==> src/rtl/zigbee_tx_pkg.sv <==
// Shared types and constants for the Zigbee 2.4 GHz O-QPSK transmit path.
// Holds the symbol-to-chip PN table (bit 0 = first chip on air), the
// sequencer state encoding and the byte payload carried into the sequencer.
package zigbee_tx_pkg;

    localparam int unsigned CHIP_WIDTH = 32;
    localparam int unsigned SYM_WIDTH  = 4;
    localparam int unsigned BYTE_WIDTH = 8;
    localparam int unsigned CNT_WIDTH  = $clog2(CHIP_WIDTH);

    typedef logic [CHIP_WIDTH-1:0] chip_seq_t;
    typedef logic [SYM_WIDTH-1:0]  sym_t;
    typedef logic [CNT_WIDTH-1:0]  chip_cnt_t;

    // One PPDU byte plus its end-of-frame qualifier.
    typedef struct packed {
        logic                  last;
        logic [BYTE_WIDTH-1:0] data;
    } byte_beat_t;

    typedef enum logic [2:0] {
        IDLE,
        ALIGN,
        SYM_LO,
        SYM_HI,
        DONE
    } seq_state_t;

    // 802.15.4 2.4 GHz PN sequences, indexed by symbol; bit n is chip c_n.
    localparam chip_seq_t CHIP_TABLE [16] = '{
        32'h744AC39B, 32'h44AC39B7, 32'h4AC39B74, 32'hAC39B744,
        32'hC39B744A, 32'h39B744AC, 32'h9B744AC3, 32'hB744AC39,
        32'hDEE06931, 32'hEE06931D, 32'hE06931DE, 32'h06931DEE,
        32'h6931DEE0, 32'h931DEE06, 32'h31DEE069, 32'h1DEE0693
    };

endpackage

==> src/rtl/tx_byte_buffer.sv <==
// One-entry byte buffer in front of the chip sequencer.
// Ports:
//   clk, rst_n   clock, asynchronous active-low reset
//   wdata/wvalid incoming byte beat and its valid
//   pop          sequencer has taken the held byte
//   frame_hold   next-cycle flag: a frame-final byte is still being sent
//   ready        registered: buffer can accept wdata this cycle
//   full, rdata  buffer occupancy and held beat
module tx_byte_buffer
    import zigbee_tx_pkg::*;
(
    input  logic       clk,
    input  logic       rst_n,
    input  byte_beat_t wdata,
    input  logic       wvalid,
    input  logic       pop,
    input  logic       frame_hold,
    output logic       ready,
    output logic       full,
    output byte_beat_t rdata
);

    logic push;
    logic full_nxt;

    assign push = wvalid && ready;

    // Occupancy; push and pop are exclusive since ready implies empty.
    always_comb begin
        full_nxt = full;
        if (push) begin
            full_nxt = 1'b1;
        end else if (pop) begin
            full_nxt = 1'b0;
        end
    end

    always_ff @(posedge clk or negedge rst_n) begin
        if (!rst_n) begin
            full  <= 1'b0;
            ready <= 1'b0;
            rdata <= '0;
        end else begin
            full  <= full_nxt;
            ready <= !full_nxt && !frame_hold;
            if (push) begin
                rdata <= wdata;
            end
        end
    end

endmodule

==> src/rtl/tx_chip_sequencer.sv <==
// Zigbee TX front controller: splits PPDU bytes into two symbols (low nibble
// first) and streams each symbol's 32 PN chips, one per clock, gap-free for
// the whole frame. A free-running phase flop mirrors the I/Q generator so
// chip 0 of every frame lands on an I slot (phase = 1).
// Ports:
//   i_clk, i_rst_n                  clock, asynchronous active-low reset
//   i_byte, i_byte_valid, i_byte_last  byte handshake input
//   o_byte_ready                    sequencer accepts i_byte this cycle
//   o_chip, o_chip_valid            serial chip stream
//   o_frame_active                  first chip .. last chip of a frame
//   o_frame_done, o_underrun        one-cycle end-of-frame / abort pulses
module tx_chip_sequencer
    import zigbee_tx_pkg::*;
(
    input  logic                  i_clk,
    input  logic                  i_rst_n,
    input  logic [BYTE_WIDTH-1:0] i_byte,
    input  logic                  i_byte_valid,
    input  logic                  i_byte_last,
    output logic                  o_byte_ready,
    output logic                  o_chip,
    output logic                  o_chip_valid,
    output logic                  o_frame_active,
    output logic                  o_frame_done,
    output logic                  o_underrun
);

    localparam chip_cnt_t CNT_MAX = CNT_WIDTH'(CHIP_WIDTH - 1);

    seq_state_t state, state_nxt;
    chip_cnt_t  cnt, cnt_nxt;
    logic       phase;
    sym_t       cur_hi;
    sym_t       sym_nxt;
    logic       last_held, last_held_nxt;
    logic       pop;
    logic       buf_full;
    byte_beat_t buf_beat;
    byte_beat_t in_beat;
    logic       chip_valid_nxt;
    logic       chip_nxt;
    logic       done_nxt;
    logic       underrun_nxt;

    assign in_beat = {i_byte_last, i_byte};

    tx_byte_buffer u_byte_buffer (
        .clk        (i_clk),
        .rst_n      (i_rst_n),
        .wdata      (in_beat),
        .wvalid     (i_byte_valid),
        .pop        (pop),
        .frame_hold (last_held_nxt),
        .ready      (o_byte_ready),
        .full       (buf_full),
        .rdata      (buf_beat)
    );

    // Next state, buffer pop, and the values the output flops take next.
    always_comb begin
        state_nxt     = state;
        pop           = 1'b0;
        last_held_nxt = last_held;
        done_nxt      = 1'b0;
        underrun_nxt  = 1'b0;

        case (state)
            IDLE: begin
                if (buf_full) begin
                    state_nxt = ALIGN;
                end
            end
            ALIGN: begin
                // Phase toggles every cycle, so phase = 0 now means I slot next.
                if (!phase) begin
                    state_nxt = SYM_LO;
                end
            end
            SYM_LO: begin
                if (cnt == CNT_MAX) begin
                    state_nxt     = SYM_HI;
                    pop           = 1'b1;
                    last_held_nxt = buf_beat.last;
                end
            end
            SYM_HI: begin
                if (cnt == CNT_MAX) begin
                    if (last_held) begin
                        state_nxt = DONE;
                        done_nxt  = 1'b1;
                    end else if (buf_full) begin
                        state_nxt = SYM_LO;
                    end else begin
                        state_nxt    = IDLE;
                        underrun_nxt = 1'b1;
                    end
                end
            end
            DONE: begin
                state_nxt     = IDLE;
                last_held_nxt = 1'b0;
            end
            default: begin
                state_nxt = IDLE;
            end
        endcase

        chip_valid_nxt = (state_nxt == SYM_LO) || (state_nxt == SYM_HI);

        cnt_nxt = '0;
        if (chip_valid_nxt && ((state == SYM_LO) || (state == SYM_HI))) begin
            cnt_nxt = cnt + CNT_WIDTH'(1);
        end

        // Low nibble is read straight from the buffer; the high nibble is
        // latched at pop, except on the pop cycle itself.
        sym_nxt = buf_beat.data[SYM_WIDTH-1:0];
        if (state_nxt == SYM_HI) begin
            sym_nxt = (state == SYM_LO) ? buf_beat.data[BYTE_WIDTH-1:SYM_WIDTH] : cur_hi;
        end

        chip_nxt = chip_valid_nxt && CHIP_TABLE[sym_nxt][cnt_nxt];
    end

    // State, counter, phase and registered outputs.
    always_ff @(posedge i_clk or negedge i_rst_n) begin
        if (!i_rst_n) begin
            state          <= IDLE;
            cnt            <= '0;
            phase          <= 1'b0;
            cur_hi         <= '0;
            last_held      <= 1'b0;
            o_chip         <= 1'b0;
            o_chip_valid   <= 1'b0;
            o_frame_active <= 1'b0;
            o_frame_done   <= 1'b0;
            o_underrun     <= 1'b0;
        end else begin
            state          <= state_nxt;
            cnt            <= cnt_nxt;
            phase          <= !phase;
            last_held      <= last_held_nxt;
            o_chip         <= chip_nxt;
            o_chip_valid   <= chip_valid_nxt;
            o_frame_active <= chip_valid_nxt;
            o_frame_done   <= done_nxt;
            o_underrun     <= underrun_nxt;
            if (pop) begin
                cur_hi <= buf_beat.data[BYTE_WIDTH-1:SYM_WIDTH];
            end
        end
    end

endmodule

==> config.mk <==
export PLATFORM = asap7
export DESIGN_NAME = tx_chip_sequencer
export DESIGN_NICKNAME = d
export VERILOG_FILES = /design/src/rtl/zigbee_tx_pkg.sv /design/src/rtl/tx_byte_buffer.sv /design/src/rtl/tx_chip_sequencer.sv
export SDC_FILE = /design/constraint.sdc
export NUM_CORES = 1
export LEC_CHECK = 0
export BUFFER_PORTS_ARGS = -buffer_cell BUFx2_ASAP7_75t_R
export CAP_MARGIN = 10
export CORE_ASPECT_RATIO = 0.9
export CORE_UTILIZATION = 59
export CORNER = TC
export CTS_BUF_LIST = BUFx8_ASAP7_75t_R
export CTS_CLUSTER_SIZE = 14
export DETAILED_ROUTE_END_ITERATION = 12
export PLACE_DENSITY = 0.8
export SLEW_MARGIN = 5
export SYNTH_ARGS = -nofsm -noshare
export SYNTH_HDL_FRONTEND = slang
export SYNTH_HIERARCHICAL = 1
export SYNTH_MINIMUM_KEEP_SIZE = 0
export SYNTH_SLANG_ARGS = --single-unit
export TNS_END_PERCENT = 30
==> constraint.sdc <==
# times in ps, capacitances in fF
create_clock -name i_clk -period 1025 [get_ports i_clk]
set_input_delay 205 -clock i_clk [delete_from_list [all_inputs] [get_ports i_clk]]
set_output_delay 205 -clock i_clk [all_outputs]
set_load 10 [all_outputs]
==> results.cfg, run 1 <==
[logic_synthesis]
synthArstFlopShare_pct = 100
syn_area_um2 = 39.7
syn_area_per_cell_um2 = 0.129
ys_seq_area_share_pct = 25.8
netlist_instances = 307
yosys_register_bits = 27
synth_warnings = 33
ys.flop_type = DFFASRHQNx1
synth_cell_types = 48

[critical_path]
path_class = reg -> reg
startpoint_type = register
worstReg2RegStart = cnt[3]
cp_top_family = compound AO/OA/AOI/OAI gates
path_buf_inv = 1
arrival_ps = 612
slowest_delay_ps = 106
path_max_fanout = 19
crit_top_cell = AO32x1
worstSetupEndpointType = register
required_ps = 1056
crit_chain = OR5x1 > OA211x2 > NAND2x1 > INVx2 > OA21x2 > XNOR2x2 > AO21x1 > AO32x1 > AO32x1 > OAI22x1 > AO22x2
crit_start = cnt[3]
cp_slowest_cell = OR5x1

[pwr]
power_density_mw_per_mm2 = 1480
combPwrFrac_pct = 22.3
vdd_drop_max_v = 0.000756
pwr-share-clk_pct = 31.5
p_leak_uw = 0.0396
p_seq_share_pct = 46.2
p_int_uw = 43.6
power_switching_share_pct = 29.2
p_switching_uw = 18.0

[timing]
rsz0062_at_grt = false
setup_viol = 0
skew_ps = 2.46
fin_tns_setup_ps = 0
hold_viol_final = 0
finalCriticalPeriod_ps = 581
worst_pin_slew_ps = 183
max_slew_margin_pct = 42.9
holdWs_ps = 54.5
finalCritPeriodShare_pct = 56.7
fmax_ghz = 1.72
drv_slew = 0

[clock_tree]
cts_tree = done
post-cts-setup-buffers = 0
cts_hold_buffers = 0
cts.htree.levels = 1
cts_resized = 0
clk_path_buf_depth = 2
clkLatencyLatePin_ps = 46
clk_pin_slew_ps = 17
cts-root-buf = BUFx8
cts_sinks = 27
cts_buffers = 3

[grt]
gr-total-overflow = 0
grt_pass1_wl_um = 1270
grt_usage_pct = 9.21
grt_pass1_vias = 2663
grt_max_degree = 28

[floorplanning]
start_util_pct = 61.2
rows = 28
die_h_um = 9.78
core-area_um2 = 64.9
die_area_um2 = 104
ioPinCount = 18
die_w_um = 10.6

[placement]
io_buffers = 17
placedInstanceArea_um2 = 41.2
gp_congestion = 0.578
dp.cells = 380
post-dp-hpwl_um = 594

[routing]
drt-vias-per-instance = 8.01
first_iter_violations = 91
vias = 3075
firstDrtPassIters = 4
wl_per_cell_um = 2.05
antenna_left = 0
drc = 0
finalWirelength_um = 789

[final_layout]
nFillCells = 374
design_area_um2 = 41.7
nets = 341
layout-drive-gt1-share_pct = 35.4
area_growth_pct = 5.07
antenna_cells = 0
instances_no_fill = 384
fin_util_pct = 64.3

[min_path]
hp-class = reg -> reg
min_from = phase

[status]
status = finished, final reports clean

[run]
maxCapViolations = 0
## worst reg2reg max path: cells and delay by family (launching register included)
family | cells | stage delay, ps
AND/OR/NAND/NOR | 2 | 163
flip-flops | 1 | 78
buffers and inverters | 1 | 60
XOR/XNOR | 1 | 36
AO/OA/AOI/OAI | 7 | 229
## kinds of logic (layout without fill, tap and decap cells)
logic type | count (synthesis) | in the layout | synth area share [%]
other | 2 | 27 | 0.220
buffers and inverters | 58 | 54 | 10.1
DFF | 27 | 27 | 25.8
AOI/OAI and AO/OA | 125 | 125 | 39.3
adders and majority gates | 3 | 3 | 0.991
xor gates and xnor gates | 5 | 5 | 2.02
and+or+nand+nor | 87 | 87 | 21.5
## power by group through the flow
stage	combinational, uW	clock, uW	sequential, uW
floorplan	11.7	0	29.0
global placement	13.4	0	29.1
detailed placement	13.6	0	29.1
CTS	13.7	19.3	28.5
global route	14.5	20.3	28.6
finish	13.7	19.4	28.5
## stage by stage
step                setup slack [ps]  power [uW]
floorplan                        559        40.7
global placement                 462        42.4
detailed placement               454        42.7
CTS                              452        61.6
global route                     429        63.4
finish                           444        61.6
## synthesized netlist by cell type, types with 2 or more instances
cell type,n,area (um2)
INVx1,30,1.31
DFFASRHQNx1,27,10.2
OA21x2,27,2.76
AO21x1,25,2.19
NAND2x1,18,1.57
AND3x1,16,1.40
OA211x2,16,1.87
OR3x1,14,1.22
AND2x2,11,0.962
BUFx2,11,0.802
OAI21x1,8,0.933
AO21x2,7,0.714
BUFx3,7,0.612
AND4x1,6,0.612
AO221x1,6,0.875
OA31x2,6,1.31
AO32x1,5,0.583
AOI21x1,5,0.583
BUFx6f,5,0.729
NOR2x1,5,0.437
AO31x2,4,0.933
OR4x1,4,0.408
AND5x1,3,0.350
AO211x2,3,0.700
AOI211x1,3,0.525
AOI221x1,3,0.612
MAJx2,3,0.394
XNOR2x2,3,0.481
INVx2,2,0.117
NAND2x2,2,0.292
NAND3x1,2,0.321
OA22x2,2,0.292
TIEHIx1,2,0.0875
XOR2x2,2,0.321
## sequential cells by signal, summed over array words and instances (netlist names)
name / flops
cnt: 5
phase: 1
o_chip: 1
o_frame_active: 1
last_held: 1
state: 1
cur_hi: 4
u_byte_buffer/ready: 1
u_byte_buffer/full: 1
o_underrun: 1
u_byte_buffer/rdata: 9
o_frame_done: 1
## layout make-up
| type | count | area, um2 | share of cell area, % |
|---|---|---|---|
| sequential | 27 | 10.2 | 24.5 |
| timing repair buffer | 17 | 1.24 | 2.97 |
| tap | 56 | 1.63 | 3.91 |
| clock inverter | 1 | 0.0437 | 0.105 |
| multi-input combinational | 220 | 25.4 | 60.8 |
| tie | 27 | 1.18 | 2.83 |
| clock buffer | 3 | 0.525 | 1.26 |
| inverter | 33 | 1.50 | 3.60 |
## cell usage in the layout (no fill, tap or decap), drive strengths merged, types with 8 or more instances in the layout
master     instances
AND2              11
AND3              16
AO21              32
BUF               20
DFFASRHQN         27
INV               34
NAND2             20
OA21              27
OA211             16
OAI21              8
OR3               14
TIEHI             27
## routing by layer
metal	GRT usage [%]	vias to the layer above	wire, um
M2	23.4	1699	279
M7	0	-	0
M5	0.875	0	7
M3	18.3	227	399
M6	0	0	0
M4	2.09	10	103
M1	-	1139	-
## worst paths after layout
kind | cells past startpoint | slack (ps) | end
max | 11 | 444 | o_chip
min in group asynchronous | 1 | 175 | state[0]
min | 0 | 54 | phase
max reg2reg | 11 | 444 | o_chip
min reg2reg | 0 | 54 | phase
max in group asynchronous | 1 | 827 | cur_hi[3]
Power figures use the tool's default switching activity.
==> run 2: changes to the inputs <==
- CORE_UTILIZATION: 59 -> 57
- clock period: 1025 -> 490 ps (I/O delays scaled with it)
==> run 2 against run 1 <==
Register-to-register slack worse by 430 ps; clock power up 110%; power up 110%.
==> results.cfg, run 2 (synthesis results as in run 1) <==
[final_layout]
largestRegisters = u_byte_buffer/rdata x9, cnt x5, cur_hi x4
area_growth_pct = 9.14
instances_no_fill = 403
design_area_um2 = 43.4
layout-drive-gt1-share_pct = 38.8
antenna_cells = 0
final_cell_mix = INVx1 (31), OA21x2 (27), DFFASRHQNx1 (27), TIEHIx1 (27), AO21x1 (25)
top_register = u_byte_buffer/rdata
nets = 358
largest_register_ffs = 9
mostFrequentLayoutCell = INVx1
nFillCells = 373

[floorplanning]
die_w_um = 10.8
start_util_pct = 58.0
die_h_um = 9.92
rows = 29
die_area_um2 = 107
ioPinCount = 18
core-area_um2 = 68.5

[timing]
drv_slew = 0
hold_viol_final = 0
skew_ps = 2.95
setup_viol = 0
finalCritPeriodShare_pct = 96.6
worst_pin_slew_ps = 121
fmax_ghz = 2.11
finalCriticalPeriod_ps = 473
rsz0062_at_grt = false
max_slew_margin_pct = 62.1

[routing]
drt-vias-per-instance = 7.57
antenna_left = 0
wl_per_cell_um = 1.89
firstDrtPassIters = 3
vias = 3050
first_iter_violations = 82
finalWirelength_um = 761
drc = 0

[clock_tree]
cts_tree = done
clkLatencyLatePin_ps = 47
clk_path_buf_depth = 2
cts_buffers = 3
cts_sinks = 27
clk_pin_slew_ps = 18
cts.htree.levels = 1
cts-root-buf = BUFx8

[run]
maxCapViolations = 0

[placement]
gp_congestion = 0.560
dp.cells = 398
post-dp-hpwl_um = 599
io_buffers = 17
placedInstanceArea_um2 = 42.6

[grt]
grt_usage_pct = 9.03
gr-total-overflow = 0
grt_max_degree = 28
grt_pass1_wl_um = 1260
grt_pass1_vias = 2635

[pwr]
combPwrFrac_pct = 22.1
p_leak_uw = 0.0434
p_switching_uw = 37.0
p_seq_share_pct = 46.4
power_density_mw_per_mm2 = 2960
p_int_uw = 91.1
pwr-share-clk_pct = 31.5
power_switching_share_pct = 28.8
vdd_drop_max_v = 0.00142

[critical_path]
worstReg2RegStart = cnt[1]
required_ps = 533
startpoint_type = register
path_class = reg -> reg
path_max_fanout = 23
crit_start = cnt[1]
arrival_ps = 516
worstSetupEndpointType = register

[min_path]
min_from = phase
hp-class = reg -> reg

[status]
status = finished, final reports clean
run 2: cell count changes in the layout (fill, tap and decap cells not counted), sizes merged:
cell / previous run / this run
BUF: 20 / 37
run 2: path summary, 6_finish.rpt:
| path | cells after the start | slack [ps] | to |
|---|---|---|---|
| min reg2reg | 0 | 55 | phase |
| min in group asynchronous | 1 | 65 | phase |
| max in group asynchronous | 1 | 395 | cur_hi[1] |
| max reg2reg | 10 | 17 | o_chip |
| min | 0 | 55 | phase |
| max | 10 | 17 | o_chip |
run 2: metrics by stage:
step / worst slack (ps) / power (uW) / utilization [%] / setup TNS (ps) / hold WS [ps]
after detailed placement: -10.8 / 89.2 / 62.2 / -10.8 / 53.3
final: 16.9 / 128 / 63.3 / 0 / 55.1
after floorplan: 24.3 / 85.1 / - / 0 / 50.2
after global routing: 4.92 / 132 / 63.3 / 0 / 57.1
after CTS: 6.28 / 129 / 63.1 / 0 / 55.5
after global placement: -2.00 / 88.7 / 62.2 / -2.00 / 52.3
run 2: area by class of cell:
| class | count | area (um2) | share of cell area [%] |
|---|---|---|---|
| Multi-Input combinational cell | 220 | 25.4 | 58.6 |
| Tap cell | 58 | 1.69 | 3.90 |
| Tie cell | 27 | 1.18 | 2.72 |
| Clock buffer | 3 | 0.525 | 1.21 |
| Inverter | 33 | 1.50 | 3.46 |
| Sequential cell | 27 | 10.2 | 23.6 |
| Timing Repair Buffer | 34 | 2.78 | 6.42 |
| Clock inverter | 1 | 0.0437 | 0.101 |
run 2: critical path, stage by stage, from the launching register on:
cell         delay [ps]
DFFASRHQNx1          61
OR5x2                83
NAND3x2              43
AOI211x1             48
OR2x6                53
OA21x2               29
OR3x1                30
AO221x1              30
OA211x2              36
AO21x1               24
AO22x2               26
run 2: power groups by stage:
stage          Clock [uW]  Combinational [uW]  Sequential (uW)
5_1_grt              42.1                30.1             59.7
6_report             40.4                28.3             59.5
3_3_place_gp            0                27.9             60.8
4_1_cts              40.7                28.3             59.6
2_1_floorplan           0                24.3             60.8
3_5_place_dp            0                28.3             60.9
run 2: per-layer routing:
metal  vias up  wire length (um)  track usage (%)
M1        1173                 -                -
M2        1663               284             22.9
M3         205               376             17.7
M4           9                92             2.26
M5           0                 7             1.06
M6           0                 0                0
M7           -                 0                0
run 2: what timing repair did:
action,4_1_cts,5_1_grt
setup buffers,0,1
hold buffers,0,0
endpoints found under the setup margin,1,1
resized for setup,1,0
pin swaps,0,2
==> run 3: changes to the inputs <==
==> constraint.sdc (replaced) <==
# times in ps, capacitances in fF
create_clock -name i_clk -period 490 [get_ports i_clk]
set_input_delay 24.5 -clock i_clk [delete_from_list [all_inputs] [get_ports i_clk]]
set_output_delay 24.5 -clock i_clk [all_outputs]
set_load 10 [all_outputs]
==> run 3 against run 2 <==
The run now ends with hold timing unresolved; die area unchanged; non-clock buffer count increased by 2; final cell count increased by 0.50%; power increased by 0.20%; final area increased by 0.34%; sequential share of layout area decreased by 0.079 points.
==> results.cfg, run 3 (synthesis results as in run 1) <==
[status]
status = complete, but fails checks
violations = hold timing

[placement]
io_buffers = 17
gp_congestion = 0.560
dp.cells = 398
placedInstanceArea_um2 = 42.6
post-dp-hpwl_um = 599

[grt]
gr-total-overflow = 0
grt_usage_pct = 9.03
grt_max_degree = 28
grt_pass1_wl_um = 1260
grt_pass1_vias = 2638

[clock_tree]
cts_tree = done
cts_sinks = 27
clk_path_buf_depth = 2
cts-root-buf = BUFx8
cts.htree.levels = 1
clkLatencyLatePin_ps = 47
clk_pin_slew_ps = 19
cts_buffers = 3

[routing]
firstDrtPassIters = 4
drc = 0
drt-vias-per-instance = 7.63
vias = 3092
finalWirelength_um = 765
first_iter_violations = 110
wl_per_cell_um = 1.89
antenna_left = 0

[floorplanning]
die_w_um = 10.8
die_area_um2 = 107
die_h_um = 9.92
rows = 29
start_util_pct = 58.0
core-area_um2 = 68.5
ioPinCount = 18

[timing]
worst_pin_slew_ps = 119
max_slew_margin_pct = 62.7
finalCriticalPeriod_ps = 472
skew_ps = 3.00
setup_viol = 0
rsz0062_at_grt = false
fin_tns_setup_ps = 0
holdWs_ps = -0.720
drv_slew = 0
finalCritPeriodShare_pct = 96.3
hold_viol_final = 1
fmax_ghz = 2.12

[critical_path]
worstSetupEndpointType = register
path_class = reg -> reg
slowest_delay_ps = 83
crit_top_cell = OA211x2
arrival_ps = 514
cp_top_family = compound AO/OA/AOI/OAI gates
crit_chain = OR5x2 > NAND3x2 > AOI211x1 > OR2x6 > OA31x2 > OA211x2 > AO221x1 > OA211x2 > AO21x1 > AO22x2
path_buf_inv = 0
startpoint_type = register
path_max_fanout = 23
cp_slowest_cell = OR5x2
required_ps = 533

[pwr]
vdd_drop_max_v = 0.00142
power_density_mw_per_mm2 = 2950
p_leak_uw = 0.0435

[min_path]
hp-class = in -> reg

[final_layout]
antenna_cells = 0
mostFrequentLayoutCell = INVx1
instances_no_fill = 405
seqCellArea_um2 = 10.2
nets = 360
largest_register_ffs = 9
layout-drive-gt1-share_pct = 39.2
top_register = u_byte_buffer/rdata
area_growth_pct = 9.51
final_cell_mix = INVx1 (31), OA21x2 (27), DFFASRHQNx1 (27), TIEHIx1 (27), AO21x1 (25)
nFillCells = 373
largestRegisters = u_byte_buffer/rdata x9, cnt x5, cur_hi x4
multi_input_area_um2 = 25.4
design_area_um2 = 43.5

[run]
maxCapViolations = 0
run 3: power breakdown:
| group | leakage (uW) | switching, uW | internal [uW] | total [uW] |
|---|---|---|---|---|
| clock network | 0.000742 | 19.0 | 21.3 | 40.4 |
| logic | 0.0381 | 16.1 | 12.4 | 28.5 |
| registers | 0.00464 | 1.91 | 57.6 | 59.5 |
run 3: worst paths after layout:
| path | end | startpoint | slack, ps | depth (start not counted) |
|---|---|---|---|---|
| hold / removal | u_byte_buffer/rdata[8] | i_byte_last | -0.7 | 2 |
| hold reg to reg | phase | phase | 55 | 0 |
| min in group asynchronous | phase | i_rst_n | 7 | 2 |
| setup reg to reg | o_chip | cnt[1] | 18 | 10 |
| setup / recovery | o_chip | cnt[1] | 18 | 10 |
| max in group asynchronous | cur_hi[1] | i_rst_n | 454 | 2 |
run 3: stage by stage:
| stage | power (uW) | utilization [%] | setup slack (ps) |
|---|---|---|---|
| after floorplan | 85.1 | - | 24.3 |
| after global routing | 132 | 63.5 | 4.92 |
| final | 128 | 63.5 | 18.2 |
| after detailed placement | 89.2 | 62.2 | -10.8 |
| after global placement | 88.7 | 62.2 | -2.00 |
| after CTS | 129 | 63.2 | 6.28 |
run 3: final cells by class:
class,count,area share [%]
sequential,27,23.5
clock inverter,1,0.101
tap,58,3.89
clock buffer,3,1.21
multi-input combinational,220,58.4
timing repair buffer,36,6.74
tie,27,2.71
inverter,33,3.45
run 3: per-layer routing:
layer	routed length (um)	global-route usage [%]	share of wire [%]
M4	95	2.26	12
M5	7	1.06	0.92
M2	283	22.9	37
M7	0	0	0
M6	0	0	0
M3	378	17.7	49
run 3: timing repair:
action	4_1_cts	5_1_grt
setup buffers	0	1
hold buffers	1	1
hold endpoints to repair	27	1
endpoints found under the setup margin	1	1
gates resized for setup	1	0
pin swaps	0	2
